$ cat config.mk
export PLATFORM = ihp-sg13g2
export DESIGN_NAME = digit_counter_n_flat
export DESIGN_NICKNAME = d
export VERILOG_FILES = /design/src/rtl/digit_counter_n_if.sv /design/src/rtl/digit_counter_n.sv /design/src/flat_wrapper.sv
export SDC_FILE = /design/constraint.sdc
export NUM_CORES = 1
export LEC_CHECK = 0
export BUFFER_PORTS_ARGS = -buffer_cell sg13g2_buf_2
export CAP_MARGIN = 40
export CORE_AREA = 18 18 81 84
export CTS_BUF_LIST = sg13g2_buf_4 sg13g2_buf_8 sg13g2_buf_16
export DETAILED_ROUTE_END_ITERATION = 10
export DIE_AREA = 0 0 99 102
export PLACE_DENSITY = 0.57
export SLEW_MARGIN = 30
export SYNTH_ARGS = -nofsm -noshare
export SYNTH_HDL_FRONTEND = slang
export SYNTH_SLANG_ARGS = --single-unit
$ cat constraint.sdc
create_clock -name CLK_IN -period 1.2 [get_ports CLK_IN]
set_input_delay 0.18 -clock CLK_IN [delete_from_list [all_inputs] [get_ports CLK_IN]]
set_output_delay 0.18 -clock CLK_IN [all_outputs]
set_load 0.005 [all_outputs]
$ cat src/rtl/digit_counter_n_if.sv
// Control and display bundle of one counter digit: gate, tick, preset and mode in;
// registered digit, wrap strobe, saturation flag and 7-segment lines out.
interface digit_counter_n_if #(
  parameter int WIDTH = 4
);
  logic             G;
  logic             A;
  logic             TICK;
  logic             P;
  logic             UP;
  logic             HOLD_AT_END;
  logic [WIDTH-1:0] VALUE;
  logic             TC_OUT;
  logic             END_FLAG;
  logic             aus, bus, cus, dus, eus, fus, gus;

  modport master (
    output G, A, TICK, P, UP, HOLD_AT_END,
    input  VALUE, TC_OUT, END_FLAG, aus, bus, cus, dus, eus, fus, gus
  );

  modport slave (
    input  G, A, TICK, P, UP, HOLD_AT_END,
    output VALUE, TC_OUT, END_FLAG, aus, bus, cus, dus, eus, fus, gus
  );
endinterface

$ cat src/rtl/digit_counter_n.sv
// Synchronous modulo-N up/down digit with preset, saturate-at-end mode and 7-segment decode.
// Cascades via a registered one-cycle TC_OUT strobe into the next stage's TICK.
module digit_counter_n #(
  parameter int MODULUS = 10,
  parameter int WIDTH   = 4,
  parameter int PRESET  = 9
) (
  input  logic             CLK_IN,
  input  logic             RST_N,
  digit_counter_n_if.slave bus_if
);
  localparam logic [0:0]       ST_RUN = 1'b0;
  localparam logic [0:0]       ST_SAT = 1'b1;
  localparam logic [WIDTH-1:0] V_MAX  = WIDTH'(MODULUS - 1);
  localparam logic [WIDTH-1:0] V_ZERO = '0;
  localparam logic [WIDTH-1:0] V_ONE  = WIDTH'(1);
  localparam logic [WIDTH-1:0] V_PRE  = WIDTH'(PRESET);

  logic [WIDTH-1:0] value_q, value_d;
  logic [WIDTH-1:0] next_val, term_val;
  logic             tc_q, tc_d;
  logic [0:0]       state_q, state_d;
  logic             step;
  logic [6:0]       seg;

  assign step = bus_if.TICK & (bus_if.G | bus_if.A);

  // Wrap is an explicit compare so non-power-of-two moduli never rely on overflow.
  always_comb begin
    term_val = bus_if.UP ? V_MAX : V_ZERO;
    if (bus_if.UP) begin
      next_val = (value_q == V_MAX) ? V_ZERO : value_q + V_ONE;
    end else begin
      next_val = (value_q == V_ZERO) ? V_MAX : value_q - V_ONE;
    end
  end

  always_comb begin
    value_d = value_q;
    state_d = state_q;
    tc_d    = 1'b0;
    if (bus_if.P) begin
      value_d = V_PRE;
      state_d = ST_RUN;
    end else if (state_q == ST_SAT) begin
      if (!bus_if.HOLD_AT_END) begin
        state_d = ST_RUN;
      end
    end else if (step) begin
      if (bus_if.HOLD_AT_END) begin
        // Sitting on the terminal value (e.g. after a preset) saturates without moving.
        if (value_q != term_val) begin
          value_d = next_val;
        end
        if ((value_q == term_val) || (next_val == term_val)) begin
          state_d = ST_SAT;
        end
      end else begin
        value_d = next_val;
        tc_d    = (value_q == term_val);
      end
    end
  end

  always_ff @(posedge CLK_IN or negedge RST_N) begin
    if (!RST_N) begin
      value_q <= '0;
      tc_q    <= 1'b0;
      state_q <= ST_RUN;
    end else begin
      value_q <= value_d;
      tc_q    <= tc_d;
      state_q <= state_d;
    end
  end

  // Segment order {a,b,c,d,e,f,g}, active-high.
  always_comb begin
    seg = 7'b0000000;
    case (int'(value_q))
      0:       seg = 7'b1111110;
      1:       seg = 7'b0110000;
      2:       seg = 7'b1101101;
      3:       seg = 7'b1111001;
      4:       seg = 7'b0110011;
      5:       seg = 7'b1011011;
      6:       seg = 7'b1011111;
      7:       seg = 7'b1110000;
      8:       seg = 7'b1111111;
      9:       seg = 7'b1111011;
      10:      seg = 7'b1110111;
      11:      seg = 7'b0011111;
      12:      seg = 7'b1001110;
      13:      seg = 7'b0111101;
      14:      seg = 7'b1001111;
      15:      seg = 7'b1000111;
      default: seg = 7'b0000000;
    endcase
  end

  assign bus_if.VALUE    = value_q;
  assign bus_if.TC_OUT   = tc_q;
  assign bus_if.END_FLAG = (state_q == ST_SAT);
  assign {bus_if.aus, bus_if.bus, bus_if.cus, bus_if.dus,
          bus_if.eus, bus_if.fus, bus_if.gus} = seg;
endmodule

$ cat src/flat_wrapper.sv
// flat-port wrapper written by rule: the top's interface ports become plain ports
module digit_counter_n_flat 
#(
  parameter int MODULUS = 10,
  parameter int WIDTH   = 4,
  parameter int PRESET  = 9
)
  (CLK_IN, RST_N, bus_if_G, bus_if_A, bus_if_TICK, bus_if_P, bus_if_UP, bus_if_HOLD_AT_END, bus_if_VALUE, bus_if_TC_OUT, bus_if_END_FLAG, bus_if_aus, bus_if_bus, bus_if_cus, bus_if_dus, bus_if_eus, bus_if_fus, bus_if_gus);
  digit_counter_n_if #(.WIDTH(WIDTH)) bus_if_i ();
  input  logic CLK_IN;
  input  logic RST_N;
  input wire logic [$bits(bus_if_i.G)-1:0] bus_if_G;
  input wire logic [$bits(bus_if_i.A)-1:0] bus_if_A;
  input wire logic [$bits(bus_if_i.TICK)-1:0] bus_if_TICK;
  input wire logic [$bits(bus_if_i.P)-1:0] bus_if_P;
  input wire logic [$bits(bus_if_i.UP)-1:0] bus_if_UP;
  input wire logic [$bits(bus_if_i.HOLD_AT_END)-1:0] bus_if_HOLD_AT_END;
  output wire logic [$bits(bus_if_i.VALUE)-1:0] bus_if_VALUE;
  output wire logic [$bits(bus_if_i.TC_OUT)-1:0] bus_if_TC_OUT;
  output wire logic [$bits(bus_if_i.END_FLAG)-1:0] bus_if_END_FLAG;
  output wire logic [$bits(bus_if_i.aus)-1:0] bus_if_aus;
  output wire logic [$bits(bus_if_i.bus)-1:0] bus_if_bus;
  output wire logic [$bits(bus_if_i.cus)-1:0] bus_if_cus;
  output wire logic [$bits(bus_if_i.dus)-1:0] bus_if_dus;
  output wire logic [$bits(bus_if_i.eus)-1:0] bus_if_eus;
  output wire logic [$bits(bus_if_i.fus)-1:0] bus_if_fus;
  output wire logic [$bits(bus_if_i.gus)-1:0] bus_if_gus;
  assign bus_if_i.G = bus_if_G;
  assign bus_if_i.A = bus_if_A;
  assign bus_if_i.TICK = bus_if_TICK;
  assign bus_if_i.P = bus_if_P;
  assign bus_if_i.UP = bus_if_UP;
  assign bus_if_i.HOLD_AT_END = bus_if_HOLD_AT_END;
  assign bus_if_VALUE = bus_if_i.VALUE;
  assign bus_if_TC_OUT = bus_if_i.TC_OUT;
  assign bus_if_END_FLAG = bus_if_i.END_FLAG;
  assign bus_if_aus = bus_if_i.aus;
  assign bus_if_bus = bus_if_i.bus;
  assign bus_if_cus = bus_if_i.cus;
  assign bus_if_dus = bus_if_i.dus;
  assign bus_if_eus = bus_if_i.eus;
  assign bus_if_fus = bus_if_i.fus;
  assign bus_if_gus = bus_if_i.gus;
  digit_counter_n #(.MODULUS(MODULUS), .WIDTH(WIDTH), .PRESET(PRESET)) u_core (.CLK_IN(CLK_IN), .RST_N(RST_N), .bus_if(bus_if_i));
endmodule
$ cat ihp-sg13g2_excerpts/config.mk
# From ihp-sg13g2/config.mk (excerpt)
# A value set with ?= is a default, which the design's own settings replace.
export DONT_USE_CELLS += \
sg13g2_lgcp_1 \
sg13g2_sighold \
sg13g2_slgcp_1 \
sg13g2_dfrbp_2
export CORE_MARGIN ?= 17.5
export PLACE_DENSITY ?= 0.65
export MIN_ROUTING_LAYER    ?= Metal2
export MAX_ROUTING_LAYER    ?= Metal5
$ cat ihp-sg13g2_excerpts/tech.lef
# From ihp-sg13g2/lef/sg13g2_tech.lef (excerpt)
LAYER Metal1
  TYPE ROUTING ;
  DIRECTION HORIZONTAL ;
  PITCH 0.42 ;
  WIDTH 0.16 ;
END Metal1
LAYER Metal2
  TYPE ROUTING ;
  DIRECTION VERTICAL ;
  PITCH 0.48 ;
  WIDTH 0.20 ;
END Metal2
LAYER Metal3
  TYPE ROUTING ;
  DIRECTION HORIZONTAL ;
  PITCH 0.42 ;
  WIDTH 0.20 ;
END Metal3
LAYER Metal4
  TYPE ROUTING ;
  DIRECTION VERTICAL ;
  PITCH 0.48 ;
  WIDTH 0.20 ;
END Metal4
LAYER Metal5
  TYPE ROUTING ;
  DIRECTION HORIZONTAL ;
  PITCH 0.42 ;
  WIDTH 0.20 ;
END Metal5
# From ihp-sg13g2/lef/sg13g2_stdcell.lef (excerpt)
SITE CoreSite
  CLASS CORE ;
  SIZE 0.48 BY 3.78 ;
END CoreSite
$ cat ihp-sg13g2_excerpts/setRC.tcl
# From ihp-sg13g2/setRC.tcl (excerpt)
# kohm/um and pF/um, for estimates until the routed wires are extracted.
set_layer_rc -layer Metal2 -resistance 2.53519E-03 -capacitance 1.69121E-04
set_layer_rc -layer Metal3 -resistance 1.54329E-03 -capacitance 1.82832E-04
set_layer_rc -layer Metal4 -resistance 6.31424E-04 -capacitance 1.66454E-04
set_layer_rc -layer Metal5 -resistance 6.84051E-04 -capacitance 8.57431E-05
set_wire_rc -signal -resistance 2.07259E-03 -capacitance 1.73072E-04
set_wire_rc -clock -resistance 2.48603E-03 -capacitance 1.44812E-04
$ cat ihp-sg13g2_excerpts/cells.lib
/* An excerpt, not the whole library; the values are those that the flow read. Cells: for some kinds
   of gate, the type with the most total area after synthesis of the first run. Some cells of the
   worst setup path after synthesis of the first run are included. Delay tables are given for some
   arcs of that path, cut to the rows and columns near its slews and loads. Of an arc's conditions,
   only those that set its delay on the path are kept. Further tables are examples, with their first
   few index points only. Everything else is left out. */
/* ihp-sg13g2/lib/sg13g2_stdcell_typ_1p20V_25C.lib */
library (sg13g2_stdcell_typ_1p20V_25C) {
  delay_model : table_lookup;
  capacitive_load_unit (1,pf);
  leakage_power_unit : "1pW";
  time_unit : "1ns";
  voltage_unit : "1V";
  nom_temperature : 25;
  nom_voltage : 1.2;
  operating_conditions (sg13g2_stdcell_typ_1p20V_25C) {
    process : 1;
    temperature : 25;
    voltage : 1.2;
  }
  power_lut_template (POWER_7x7ds1) {
    variable_1 : input_transition_time;
    variable_2 : total_output_net_capacitance;
  }
  lu_table_template (TIMING_DELAY_7x7ds1) {
    variable_1 : input_net_transition;
    variable_2 : total_output_net_capacitance;
  }
  power_lut_template (passive_POWER_7x1ds1) {
    variable_1 : input_transition_time;
  }
  cell (sg13g2_a21oi_1) {
    area : 9.072;
    cell_leakage_power : 114.477;
    pin (Y) {
      direction : "output";
      function : "!((A1*A2)+B1)";
      max_capacitance : 0.3;
    }
    pin (A1) {
      direction : "input";
      capacitance : 0.00301392;
      rise_capacitance : 0.00298592;
      fall_capacitance : 0.00304192;
    }
    pin (A2) {
      direction : "input";
      capacitance : 0.00304949;
      rise_capacitance : 0.00309582;
      fall_capacitance : 0.00300316;
    }
    pin (B1) {
      direction : "input";
      capacitance : 0.00287829;
      rise_capacitance : 0.0029488;
      fall_capacitance : 0.00280779;
    }
  }
  cell (sg13g2_buf_1) {
    area : 7.2576;
    pin (X) {
      direction : "output";
      function : "A";
      max_capacitance : 0.3;
      timing () {
        related_pin : "A";
        timing_sense : positive_unate;
        timing_type : combinational;
        cell_rise (TIMING_DELAY_7x7ds1) {
          index_1 ("0.0186, 0.0966, 0.174");
          index_2 ("0.0234, 0.039, 0.0648");
          values ( \
            "0.115315, 0.158891, 0.230819", \
            "0.149228, 0.192875, 0.26469", \
            "0.170779, 0.214343, 0.286279" \
          );
        }
      }
    }
    pin (A) {
      direction : "input";
      capacitance : 0.00226339;
      rise_capacitance : 0.00229273;
      fall_capacitance : 0.00223405;
    }
  }
  cell (sg13g2_dfrbpq_1) {
    area : 48.9888;
    cell_leakage_power : 510.516;
    pin (Q) {
      direction : "output";
      function : "IQ";
      max_capacitance : 0.3;
      timing () {
        related_pin : "CLK";
        timing_sense : non_unate;
        timing_type : rising_edge;
        cell_rise (TIMING_DELAY_7x7ds1) {
          index_1 ("0.0186, 0.0966");
          index_2 ("0.001, 0.0234, 0.039, 0.0648");
          values ( \
            "0.156312, 0.221556, 0.264872, 0.336742", \
            "0.193883, 0.259702, 0.303134, 0.374646" \
          );
        }
      }
    }
    pin (CLK) {
      direction : "input";
      capacitance : 0.00276968;
      rise_capacitance : 0.00296935;
      fall_capacitance : 0.00253673;
      internal_power () {
        rise_power (passive_POWER_7x1ds1) {
          index_1 ("0.0186, 0.0966, 0.174");
          values ( \
            "0.0110468, 0.0106605, 0.0106869" \
          );
        }
      }
    }
    pin (D) {
      direction : "input";
      capacitance : 0.00141962;
      rise_capacitance : 0.00140953;
      fall_capacitance : 0.00142972;
    }
    pin (RESET_B) {
      direction : "input";
      capacitance : 0.00508666;
      rise_capacitance : 0.00509659;
      fall_capacitance : 0.00507838;
    }
    ff (IQ,IQN) {
      clear : "RESET_B'";
      clocked_on : "CLK";
      next_state : "D";
    }
  }
  cell (sg13g2_inv_1) {
    area : 5.4432;
    pin (Y) {
      direction : "output";
      function : "!(A)";
      max_capacitance : 0.3;
      timing () {
        related_pin : "A";
        timing_sense : negative_unate;
        timing_type : combinational;
        cell_fall (TIMING_DELAY_7x7ds1) {
          index_1 ("0.0186, 0.0966");
          index_2 ("0.001, 0.0234");
          values ( \
            "0.0198838, 0.0721482", \
            "0.0396842, 0.11785" \
          );
        }
      }
    }
    pin (A) {
      direction : "input";
      capacitance : 0.00286745;
      rise_capacitance : 0.0029192;
      fall_capacitance : 0.00281571;
    }
  }
  cell (sg13g2_mux2_1) {
    area : 18.144;
    pin (X) {
      direction : "output";
      function : "(!S*A0)+(S*A1)";
      max_capacitance : 0.3;
      timing () {
        related_pin : "S";
        timing_sense : negative_unate;
        timing_type : combinational;
        when : "(A0 * !A1)";
        cell_fall (TIMING_DELAY_7x7ds1) {
          index_1 ("0.0966, 0.174, 0.3294");
          index_2 ("0.001, 0.0234");
          values ( \
            "0.171992, 0.237997", \
            "0.193266, 0.259153", \
            "0.223782, 0.289763" \
          );
        }
      }
    }
    pin (A0) {
      direction : "input";
      capacitance : 0.00278055;
      rise_capacitance : 0.00282301;
      fall_capacitance : 0.00273808;
    }
    pin (A1) {
      direction : "input";
      capacitance : 0.00288461;
      rise_capacitance : 0.0029269;
      fall_capacitance : 0.00284232;
    }
    pin (S) {
      direction : "input";
      capacitance : 0.00505031;
      rise_capacitance : 0.00509659;
      fall_capacitance : 0.00500403;
    }
  }
  cell (sg13g2_o21ai_1) {
    area : 9.072;
    cell_leakage_power : 126.64;
    pin (Y) {
      direction : "output";
      function : "!((A1+A2)*B1)";
      max_capacitance : 0.3;
      timing () {
        related_pin : "A2";
        timing_sense : negative_unate;
        timing_type : combinational;
        cell_rise (TIMING_DELAY_7x7ds1) {
          index_1 ("0.0186, 0.0966, 0.174");
          index_2 ("0.001, 0.0234");
          values ( \
            "0.0584838, 0.216364", \
            "0.0878974, 0.251992", \
            "0.108542, 0.286795" \
          );
        }
      }
      internal_power () {
        related_pin : "B1";
        rise_power (POWER_7x7ds1) {
          index_1 ("0.0186, 0.0966, 0.174");
          index_2 ("0.001, 0.0234");
          values ( \
            "0.00172614, 0.00224959", \
            "0.00156982, 0.00200902", \
            "0.00172095, 0.00186158" \
          );
        }
      }
    }
    pin (A1) {
      direction : "input";
      capacitance : 0.00337155;
      rise_capacitance : 0.00346418;
      fall_capacitance : 0.00327892;
    }
    pin (A2) {
      direction : "input";
      capacitance : 0.0033406;
      rise_capacitance : 0.00352754;
      fall_capacitance : 0.00315366;
    }
    pin (B1) {
      direction : "input";
      capacitance : 0.00320963;
      rise_capacitance : 0.00329962;
      fall_capacitance : 0.00311964;
    }
  }
}
# Yosys cells after proc, flatten, opt, wreduce, memory -nomap -nowiden
# Memories as Yosys holds them, arrays and structs flattened.
# Index checks and enable logic that the tools add are counted.
# totals
ff_bits,6
mem_bits_ro,112
inputBits,8
out_inout_bits,13
wordCells,37
mem_count,1
# mem_list
memory,depth,word_bits,read_ports,rd_clocked_by_memory_dff,write_ports,line,source
(no name shown),16,7,1,0,0,digit_counter_n.sv:80,case (int'(value_q))
# classes
n_addsub,2
n_eq_ne,6
n_mux,19
bitwise_logic,2
reduce_logical,4
# op_table
operator,count
$mux W4,9
$mux W1,10
$eq A4 B4 Y1,2
$add A4 B1 Y4 const B,1
$eq A4 B4 Y1 const B,1
$logic_not A4 Y1,1
$ne A4 B4 Y1,1
$sub A4 B1 Y4 const B,1
$ne A3 B2 Y1 const B,1
$reduce_and A3 Y1,1
$ne A2 B2 Y1 const B,1
$reduce_bool A2 Y1,1
$and A1 B1 Y1,1
$logic_or A1 B1 Y1,1
$or A1 B1 Y1,1

# Longest topological paths before layout
# Gate-level depths: netlist of the first run.
# logic_depth
word_depth,10
ltp_mapped,6
depth_no_buf,5

# Least setup slack after synthesis of the first run
# Ideal clock, no wire load.
# synth_timing
path_kind,register to output
start,"register u_core.value_q[3], in the netlist u_core.bus_if.VALUE[3]"
end,output bus_if_cus
arrival_time_ps,735
t_required_ps,1020
slack_ps,285
path_stages_with_launch,5
n_path_buf,1
cell_sequence,dfrbpq_1 > buf_1 > mux2_1 > o21ai_1 > inv_1
# synth_via
elab_chain_len,1
# synth_lines
item,line,source
from (decl),digit_counter_n.sv:19,"logic [WIDTH-1:0] value_q, value_d;"
from (signal assigned),digit_counter_n.sv:71,value_q <= value_d;
$mem_v2 Z16 W7,n/a,
to (decl),flat_wrapper.sv:23,output wire logic [$bits(bus_if_i.cus)-1:0] bus_if_cus;
# Every way passes these cells.

# Worst setup path after layout of the first run
# layout_timing
start,"register u_core.value_q[1], in the netlist u_core.bus_if.VALUE[1]"
end,output bus_if_dus
# layout_via
elab_chain_len,1
# layout_lines
item,line,source
$mem_v2 Z16 W7,n/a,
to (decl),flat_wrapper.sv:24,output wire logic [$bits(bus_if_i.dus)-1:0] bus_if_dus;
# Every way passes these cells.

# Cells and area after synthesis of the first run, for the excerpt's cell types
# synth_cell_usage
lib_cell,count,area_um2
dfrbpq_1,6,293.9
o21ai_1,12,108.9
a21oi_1,10,90.7
mux2_1,3,54.4
buf_1,3,21.8
inv_1,4,21.8
types not in the excerpt (20),48,524.3
all cells,86,1115.8

# Slew, load and delay along the worst setup path after synthesis of the first run
# Ideal clock, no wire load.
# synth_launch
path_kind,register to output
launch_clk_at_ns,0.0000
# synth_path_arcs
lib_cell,pins,edge_in_out,input_transition_ns,fanout,load_cap_pF,arc_delay_ns
dfrbpq_1,CLK to Q,rise to rise,0.0000,8,0.0270,0.2224
buf_1,A to X,rise to rise,0.1174,10,0.0369,0.1927
mux2_1,S to X,rise to fall,0.1583,1,0.0032,0.1953
o21ai_1,A2 to Y,fall to rise,0.0371,1,0.0029,0.0791
inv_1,A to Y,rise to fall,0.0722,1,0.0050,0.0460
# synth_capture
arrival_time_ns,0.7355
t_required_ns,1.0200
slack_ns,0.2845

==> qor.json, run 1 <==
{
  "mostFrequentLayoutCells": {"value": "sg13g2_buf_2, sg13g2_o21ai_1, sg13g2_a21oi_1, sg13g2_nor3_1"},
  "total_number_of_nets_in_the_final_design": {"value": 124},
  "route.metal4.wl": {"value": 16, "unit": "um"},
  "final_area": {"value": 1337, "unit": "um2"},
  "critPathRequiredTime": {"value": 1.02, "unit": "ns"},
  "antenna_cells_inserted": {"value": 0},
  "initial_util": {"value": 27.83, "unit": "%"},
  "worstSetupPathType": {"value": "reg -> out"},
  "syn_area_per_cell": {"value": 12.98, "unit": "um2"},
  "dp.final_hpwl": {"value": 1.945, "unit": "mm"},
  "mappedNetlistNets": {"value": 94},
  "drt-pass1-iter-count": {"value": 4},
  "cp-end-kind": {"value": "primary output"},
  "route.antenna.remaining_nets": {"value": 0},
  "cap_violations": {"value": 0},
  "drt_first_iter_violations": {"value": 83},
  "chipHeight": {"value": 102, "unit": "um"},
  "drt_wl_total": {"value": 2.337, "unit": "mm"},
  "design.die.area": {"value": 10100, "unit": "um2"},
  "final_max_slew_violation_count": {"value": 0},
  "yosysUniqueCellTypes": {"value": 26},
  "clock_tree.buffer_depth": {"value": 2},
  "synth_seq_area_share": {"value": 26.34, "unit": "%"},
  "layout-drive-gt1-share": {"value": 31.58, "unit": "%"},
  "clk-insertion-delay-late": {"value": 0.16, "unit": "ns"},
  "metal2_wire_length": {"value": 1.281, "unit": "mm"},
  "gr-usage-all-layers": {"value": 3.442, "unit": "%"},
  "clock.fmax": {"value": 0.9044, "unit": "GHz"},
  "library_cell_occupying_the_most_area_in_the_post_synthesis_netlist": {"value": "sg13g2_dfrbpq_1"},
  "critPathLaunchType": {"value": "flip-flop"},
  "synthesis.instances": {"value": 86},
  "cts-buffers-inserted": {"value": 3},
  "core_region_area": {"value": 4010, "unit": "um2"},
  "setup-violations-final": {"value": 0},
  "drt-wirelength-per-cell": {"value": 20.50, "unit": "um"},
  "grt_first_pass_wirelength": {"value": 3.931, "unit": "mm"},
  "layout.cells.most_common": {"value": "sg13g2_buf_2"},
  "buffer_ports.inserted": {"value": 20},
  "global_route.overflow_total": {"value": 0},
  "avgViaCountPerCell": {"value": 5.763},
  "synth_top_area_share": {"value": 26.34, "unit": "%"},
  "layout_min_cycle_time": {"value": 1.106, "unit": "ns"},
  "cts.sinks": {"value": 6},
  "drc": {"value": 0},
  "fin_skew": {"value": 0.0006048, "unit": "ns"},
  "number_of_antenna_violations_at_the_first_check_in_global_routing": {"value": 0},
  "final_critical_path_share_of_the_clock_period": {"value": 92.14, "unit": "%"},
  "rrSetupSlack": {"value": 0.21, "unit": "ns"},
  "place_congestion": {"value": 0.4730},
  "drv_fanout": {"value": 0},
  "post_dp_cell_area": {"value": 1279, "unit": "um2"},
  "routed-wl-metal3": {"value": 1.040, "unit": "mm"},
  "postCtsSetupRepairBufs": {"value": 0},
  "clkTransAtPathRegs": {"value": 0.03, "unit": "ns"},
  "layout.filler_cells": {"value": 286},
  "hold_violations": {"value": 0},
  "core.rowCount": {"value": 17},
  "worstHoldPathType": {"value": "in -> reg"},
  "crit_arrival": {"value": 0.93, "unit": "ns"},
  "ys_top_cells_by_area": {"value": "sg13g2_dfrbpq_1, sg13g2_o21ai_1, sg13g2_a21oi_1"},
  "power.density_cell_area": {"value": 478.2, "unit": "nW/um2"},
  "slew-limit-headroom": {"value": 92.14, "unit": "%"},
  "crit_path_max_fo": {"value": 6},
  "io_pins": {"value": 21},
  "via_count": {"value": 657},
  "root_buffer": {"value": "sg13g2_buf_4"},
  "yosysWarningCount": {"value": 1},
  "die_x": {"value": 99, "unit": "um"},
  "power_leakage": {"value": 170.4, "unit": "nW"},
  "finalHoldWorstSlack": {"value": 0.1515, "unit": "ns"},
  "yosys_reg_bits": {"value": 6},
  "syn_to_final_growth": {"value": 19.84, "unit": "%"},
  "cts_max_level": {"value": 1},
  "syn-cell-area": {"value": 1116, "unit": "um2"},
  "cts_tree": {"value": "done"},
  "tightestPinTransition": {"value": 0.1970, "unit": "ns"},
  "grt_max_degree": {"value": 9},
  "grt_pass1_vias": {"value": 662},
  "status": {"value": "complete, no violations"},
  "number_of_tap_instances": {"value": 0},
  "worst_ir_drop_vdd": {"value": 1.324, "unit": "mV"}
}
==> what timing repair did <==
action,in CTS,in global routing
setup endpoints to repair,0,6
gates resized for setup,0,6
hold buffers,0,0
==> state kept, by name (all words and copies together), names as in the netlist <==
name and flops:
u_core.bus_if.END_FLAG 1, u_core.bus_if.TC_OUT 1, u_core.bus_if.VALUE 4
==> worst max-delay path, stage by stage (launching register included) <==
cell and delay (ns):
sg13g2_dfrbpq_1 0.24, sg13g2_buf_2 0.15, sg13g2_nand2_1 0.11, sg13g2_o21ai_1 0.12, sg13g2_o21ai_1 0.07, sg13g2_buf_2 0.08
==> logic make-up (layout without fill, tap and decap cells) <==
group	after synthesis	after routing	share of synthesized area, %
buffers and inverters	12	40	12.52
muxes	3	3	4.878
xor gates and xnor gates	4	4	5.203
DFF	6	6	26.34
AOI/OAI and AO/OA	26	26	22.76
and+or+nand+nor	35	35	28.29
==> synthesized netlist by cell type <==
cell type and n:
sg13g2_buf_16 1, sg13g2_nor3_1 8, sg13g2_nand2_1 6, sg13g2_a21oi_1 10
sg13g2_inv_1 4, sg13g2_a221oi_1 1, sg13g2_nand3b_1 2, sg13g2_nand3_1 2
sg13g2_and3_1 1, sg13g2_nor2b_1 1, sg13g2_nor4_1 1, sg13g2_buf_8 1
sg13g2_a21o_2 2, sg13g2_dfrbpq_1 6, sg13g2_nor3_2 1, sg13g2_xor2_1 1
sg13g2_o21ai_1 12, sg13g2_a22oi_1 1, sg13g2_buf_1 3, sg13g2_or2_1 2
sg13g2_nand2b_2 1, sg13g2_mux2_1 3, sg13g2_xnor2_1 3, sg13g2_buf_2 3
sg13g2_nand2b_1 1, sg13g2_nor2_1 9
==> stage by stage <==
| step | utilization [%] | setup TNS (ns) | std cells | total power [mW] | worst slack (ns) |
|---|---|---|---|---|---|
| floorplan | - | 0 | 86 | 0.4367 | 0.2845 |
| detailed placement | 31.90 | 0 | 111 | 0.5014 | 0.1726 |
| CTS | 32.99 | 0 | 114 | 0.6399 | 0.03512 |
| global route | 33.35 | -0.004516 | 114 | 0.6807 | -0.004516 |
| global placement | 31.90 | 0 | 111 | 0.5007 | 0.1795 |
| finish | 33.35 | 0 | 114 | 0.6395 | 0.09434 |
==> power breakdown <==
| group | internal, mW | switching, mW |
|---|---|---|
| clock network | 0.0910 | 0.0473 |
| logic | 0.0982 | 0.107 |
| registers | 0.285 | 0.0114 |
==> final cells by class <==
class,count,area [um2],share of cell area (%)
Sequential cell,6,295.7,22.12
Timing Repair Buffer,33,286.7,21.44
Clock buffer,3,43.55,3.256
Inverter,4,21.77,1.628
Multi-Input combinational cell,68,689.5,51.56
==> layer usage <==
| layer | vias up | global-route usage [%] | part of all wire (%) |
|---|---|---|---|
| Metal5 | - | 0 | 0 |
| Metal4 | 0 | 0 | 0.68 |
| Metal3 | 6 | 5.165 | 45 |
| Metal2 | 292 | 8.980 | 55 |
| Metal1 | 359 | - | - |
==> final timing paths <==
check / startpoint / endpoint / cells past startpoint
worst min register to register: u_core.bus_if.END_FLAG / u_core.bus_if.TC_OUT / 1
worst max-delay path: u_core.bus_if.VALUE[1] / bus_if_dus / 5
worst min-delay path: bus_if_HOLD_AT_END / u_core.bus_if.TC_OUT / 2
worst max register to register: u_core.bus_if.VALUE[1] / u_core.bus_if.VALUE[3] / 6
max in group asynchronous: RST_N / u_core.bus_if.VALUE[0] / 1
min in group asynchronous: RST_N / u_core.bus_if.END_FLAG / 1
Note: power is estimated with default switching activity, not from simulation.
==> run 2, diff against run 1 <==
Settings changed: CORE_AREA 18 18 81 84 to 20 20 83 86, DIE_AREA 0 0 99 102 to 0 0 103 106.
Clock period 1.2 ns to 1.1 ns, I/O delays scaled along.
==> qor.json, run 2 (synthesis gave the netlist of run 1 again) <==
{
  "status": {"value": "complete, no violations"},
  "cap_violations": {"value": 0},
  "cpMaxStageDelayCell": {"value": "sg13g2_dfrbpq_2"},
  "crit_chain": {"value": "buf_4, nor3_1, a21oi_1, nor2_1, a21oi_1, buf_2"},
  "worst_ir_drop_vdd": {"value": 3.328, "unit": "mV"},
  "clk-insertion-delay-late": {"value": 0.16, "unit": "ns"},
  "dp.final_hpwl": {"value": 2.169, "unit": "mm"},
  "number_of_tap_instances": {"value": 0},
  "crit_path_max_fo": {"value": 8},
  "cts-buffers-inserted": {"value": 3},
  "worstHoldPathType": {"value": "in -> reg"},
  "p_sw_share": {"value": 26.78, "unit": "%"},
  "io_pins": {"value": 21},
  "final_max_slew_violation_count": {"value": 0},
  "drt-pass1-iter-count": {"value": 4},
  "gr-usage-all-layers": {"value": 3.593, "unit": "%"},
  "critPathRequiredTime": {"value": 0.94, "unit": "ns"},
  "final_critical_path_share_of_the_clock_period": {"value": 94.07, "unit": "%"},
  "crit_path_frequent_cell": {"value": "sg13g2_a21oi_1"},
  "internal": {"value": 0.5430, "unit": "mW"},
  "fin_skew": {"value": 0.001070, "unit": "ns"},
  "cts_tree": {"value": "done"},
  "core_region_area": {"value": 3774, "unit": "um2"},
  "global_route_metal3_utilization": {"value": 5.727, "unit": "%"},
  "largest_register_ffs": {"value": 4},
  "hold_path.startpoint": {"value": "bus_if_HOLD_AT_END"},
  "slew-limit-headroom": {"value": 94.38, "unit": "%"},
  "crit_start": {"value": "u_core.bus_if.VALUE[0]"},
  "clock_tree.buffer_depth": {"value": 2},
  "root_buffer": {"value": "sg13g2_buf_4"},
  "grt_first_pass_wirelength": {"value": 4.406, "unit": "mm"},
  "p_clk_share": {"value": 20.6, "unit": "%"},
  "sequentialPowerShare": {"value": 44.0, "unit": "%"},
  "antenna_cells_inserted": {"value": 0},
  "grt.metal4_usage": {"value": 0, "unit": "%"},
  "chipHeight": {"value": 106, "unit": "um"},
  "mostFrequentLayoutCells": {"value": "sg13g2_buf_2, sg13g2_buf_1, sg13g2_o21ai_1, sg13g2_a21oi_1, sg13g2_nor3_1"},
  "worstReg2RegStart": {"value": "u_core.bus_if.VALUE[1]"},
  "power.density_cell_area": {"value": 509.1, "unit": "nW/um2"},
  "gr-usage-metal2": {"value": 9.149, "unit": "%"},
  "clock.fmax": {"value": 0.9664, "unit": "GHz"},
  "global_route.overflow_total": {"value": 0},
  "setup-violations-final": {"value": 0},
  "cp_num_buf_inv": {"value": 2},
  "design.die.area": {"value": 10920, "unit": "um2"},
  "via_count": {"value": 697},
  "number_of_antenna_violations_at_the_first_check_in_global_routing": {"value": 0},
  "holdBufCountCts": {"value": 0},
  "worstSetupPathType": {"value": "reg -> out"},
  "drt_wl_total": {"value": 2.812, "unit": "mm"},
  "drv_fanout": {"value": 0},
  "worst_path_dominant_cell_family": {"value": "flip-flops"},
  "pre_cts_ws": {"value": 0.09766, "unit": "ns"},
  "die_x": {"value": 103, "unit": "um"},
  "postLayoutSetupSlackWorst": {"value": 0.06519, "unit": "ns"},
  "place_congestion": {"value": 0.5265},
  "layout_min_cycle_time": {"value": 1.035, "unit": "ns"},
  "finalHoldWorstSlack": {"value": 0.1303, "unit": "ns"},
  "syn_to_final_growth": {"value": 30.57, "unit": "%"},
  "layout.cells.most_common": {"value": "sg13g2_buf_2"},
  "tightestPinTransition": {"value": 0.1409, "unit": "ns"},
  "grt_pass1_vias": {"value": 690},
  "layout-drive-gt1-share": {"value": 34.15, "unit": "%"},
  "drc": {"value": 0},
  "core.rowCount": {"value": 16},
  "hold_violations": {"value": 0},
  "initial_util": {"value": 29.57, "unit": "%"},
  "total_number_of_nets_in_the_final_design": {"value": 133},
  "grt_busiest_layer": {"value": "Metal2"},
  "cts_max_level": {"value": 1},
  "timing.critical_path.slowest_cell_delay": {"value": 0.21, "unit": "ns"},
  "cts.sinks": {"value": 6},
  "drt_first_iter_violations": {"value": 61},
  "route.antenna.remaining_nets": {"value": 0},
  "combinationalPowerShare": {"value": 35.4, "unit": "%"},
  "grt_max_degree": {"value": 9},
  "buffer_ports.inserted": {"value": 20},
  "avgViaCountPerCell": {"value": 5.667},
  "cp-end-kind": {"value": "primary output"},
  "critPathLaunchType": {"value": "flip-flop"},
  "power_leakage": {"value": 149.9, "unit": "nW"},
  "clkTransAtPathRegs": {"value": 0.03, "unit": "ns"},
  "netSwitchingPower": {"value": 0.1986, "unit": "mW"},
  "crit_arrival": {"value": 0.87, "unit": "ns"},
  "drt-wirelength-per-cell": {"value": 22.86, "unit": "um"},
  "rsz0062_at_grt": {"value": "false"}
}
==> run 2: changes by cell type in the layout (fill, tap and decap cells not counted) <==
cell / previous run / this run
sg13g2_inv_2: 0 / 1
sg13g2_buf_2: 26 / 23
sg13g2_dfrbpq_1: 5 / 2
sg13g2_nand2b_2: 1 / 2
sg13g2_dfrbpq_2: 1 / 4
sg13g2_buf_1: 7 / 15
sg13g2_nand2b_1: 1 / 0
sg13g2_buf_4: 3 / 5
sg13g2_inv_1: 4 / 3
sg13g2_buf_8: 0 / 2
==> run 2: path summary, 6_finish.rpt <==
check	to	slack, ns	depth (start not counted)
worst max-delay path	bus_if_aus	0.07	6
worst min-delay path	u_core.bus_if.TC_OUT	0.13	2
worst max register to register	u_core.bus_if.VALUE[0]	0.12	6
worst min register to register	u_core.bus_if.TC_OUT	0.31	1
max in group asynchronous	u_core.bus_if.VALUE[2]	0.84	1
min in group asynchronous	u_core.bus_if.VALUE[1]	0.24	1
==> run 2: timing repair <==
| item | in CTS | in global routing |
|---|---|---|
| setup buffers | 2 | 6 |
| gates resized for setup | 5 | 7 |
| setup endpoints to repair | 6 | 9 |
==> run 2: power by group through the flow <==
stage          registers [mW]  logic [mW]  clock network (mW)
3_5_place_dp            0.329       0.235                   0
2_1_floorplan           0.320       0.156                   0
4_1_cts                 0.331       0.244               0.154
5_1_grt                 0.329       0.292               0.163
6_report                0.327       0.262               0.153
3_3_place_gp            0.328       0.232                   0
==> run 2: layout make-up <==
| cell class | instances | area [um2] |
|---|---|---|
| clock buffer | 3 | 43.55 |
| fill | 264 | 2317 |
| inverter | 4 | 23.59 |
| multi-input combinational | 68 | 694.9 |
| sequential | 6 | 301.2 |
| timing repair buffer | 42 | 393.7 |
==> run 2: metal layers <==
layer,wire (um),up-vias
Metal4,12,0
Metal2,1488,317
Metal1,-,376
Metal3,1311,4
Metal5,0,-
==> run 2: worst register-to-register path: cells and delay by family (launching register included) <==
kind | cells | stage delay [ns]
flops | 1 | 0.20
buf+inv | 2 | 0.20
simple gates | 2 | 0.19
compound gates | 1 | 0.17
xor+xnor | 1 | 0.10
==> run 2: through the flow <==
stage               util [%]  power (mW)  instance area (um2)  std cells  TNS (ns)
floorplan                  -      0.4765                 1116         86         0
global placement       34.95      0.5600                 1319        112         0
detailed placement     34.95      0.5641                 1319        112         0
CTS                    36.88      0.7280                 1392        117  -0.01036
global route           38.61      0.7835                 1457        123         0
finish                 38.61      0.7418                 1457        123         0
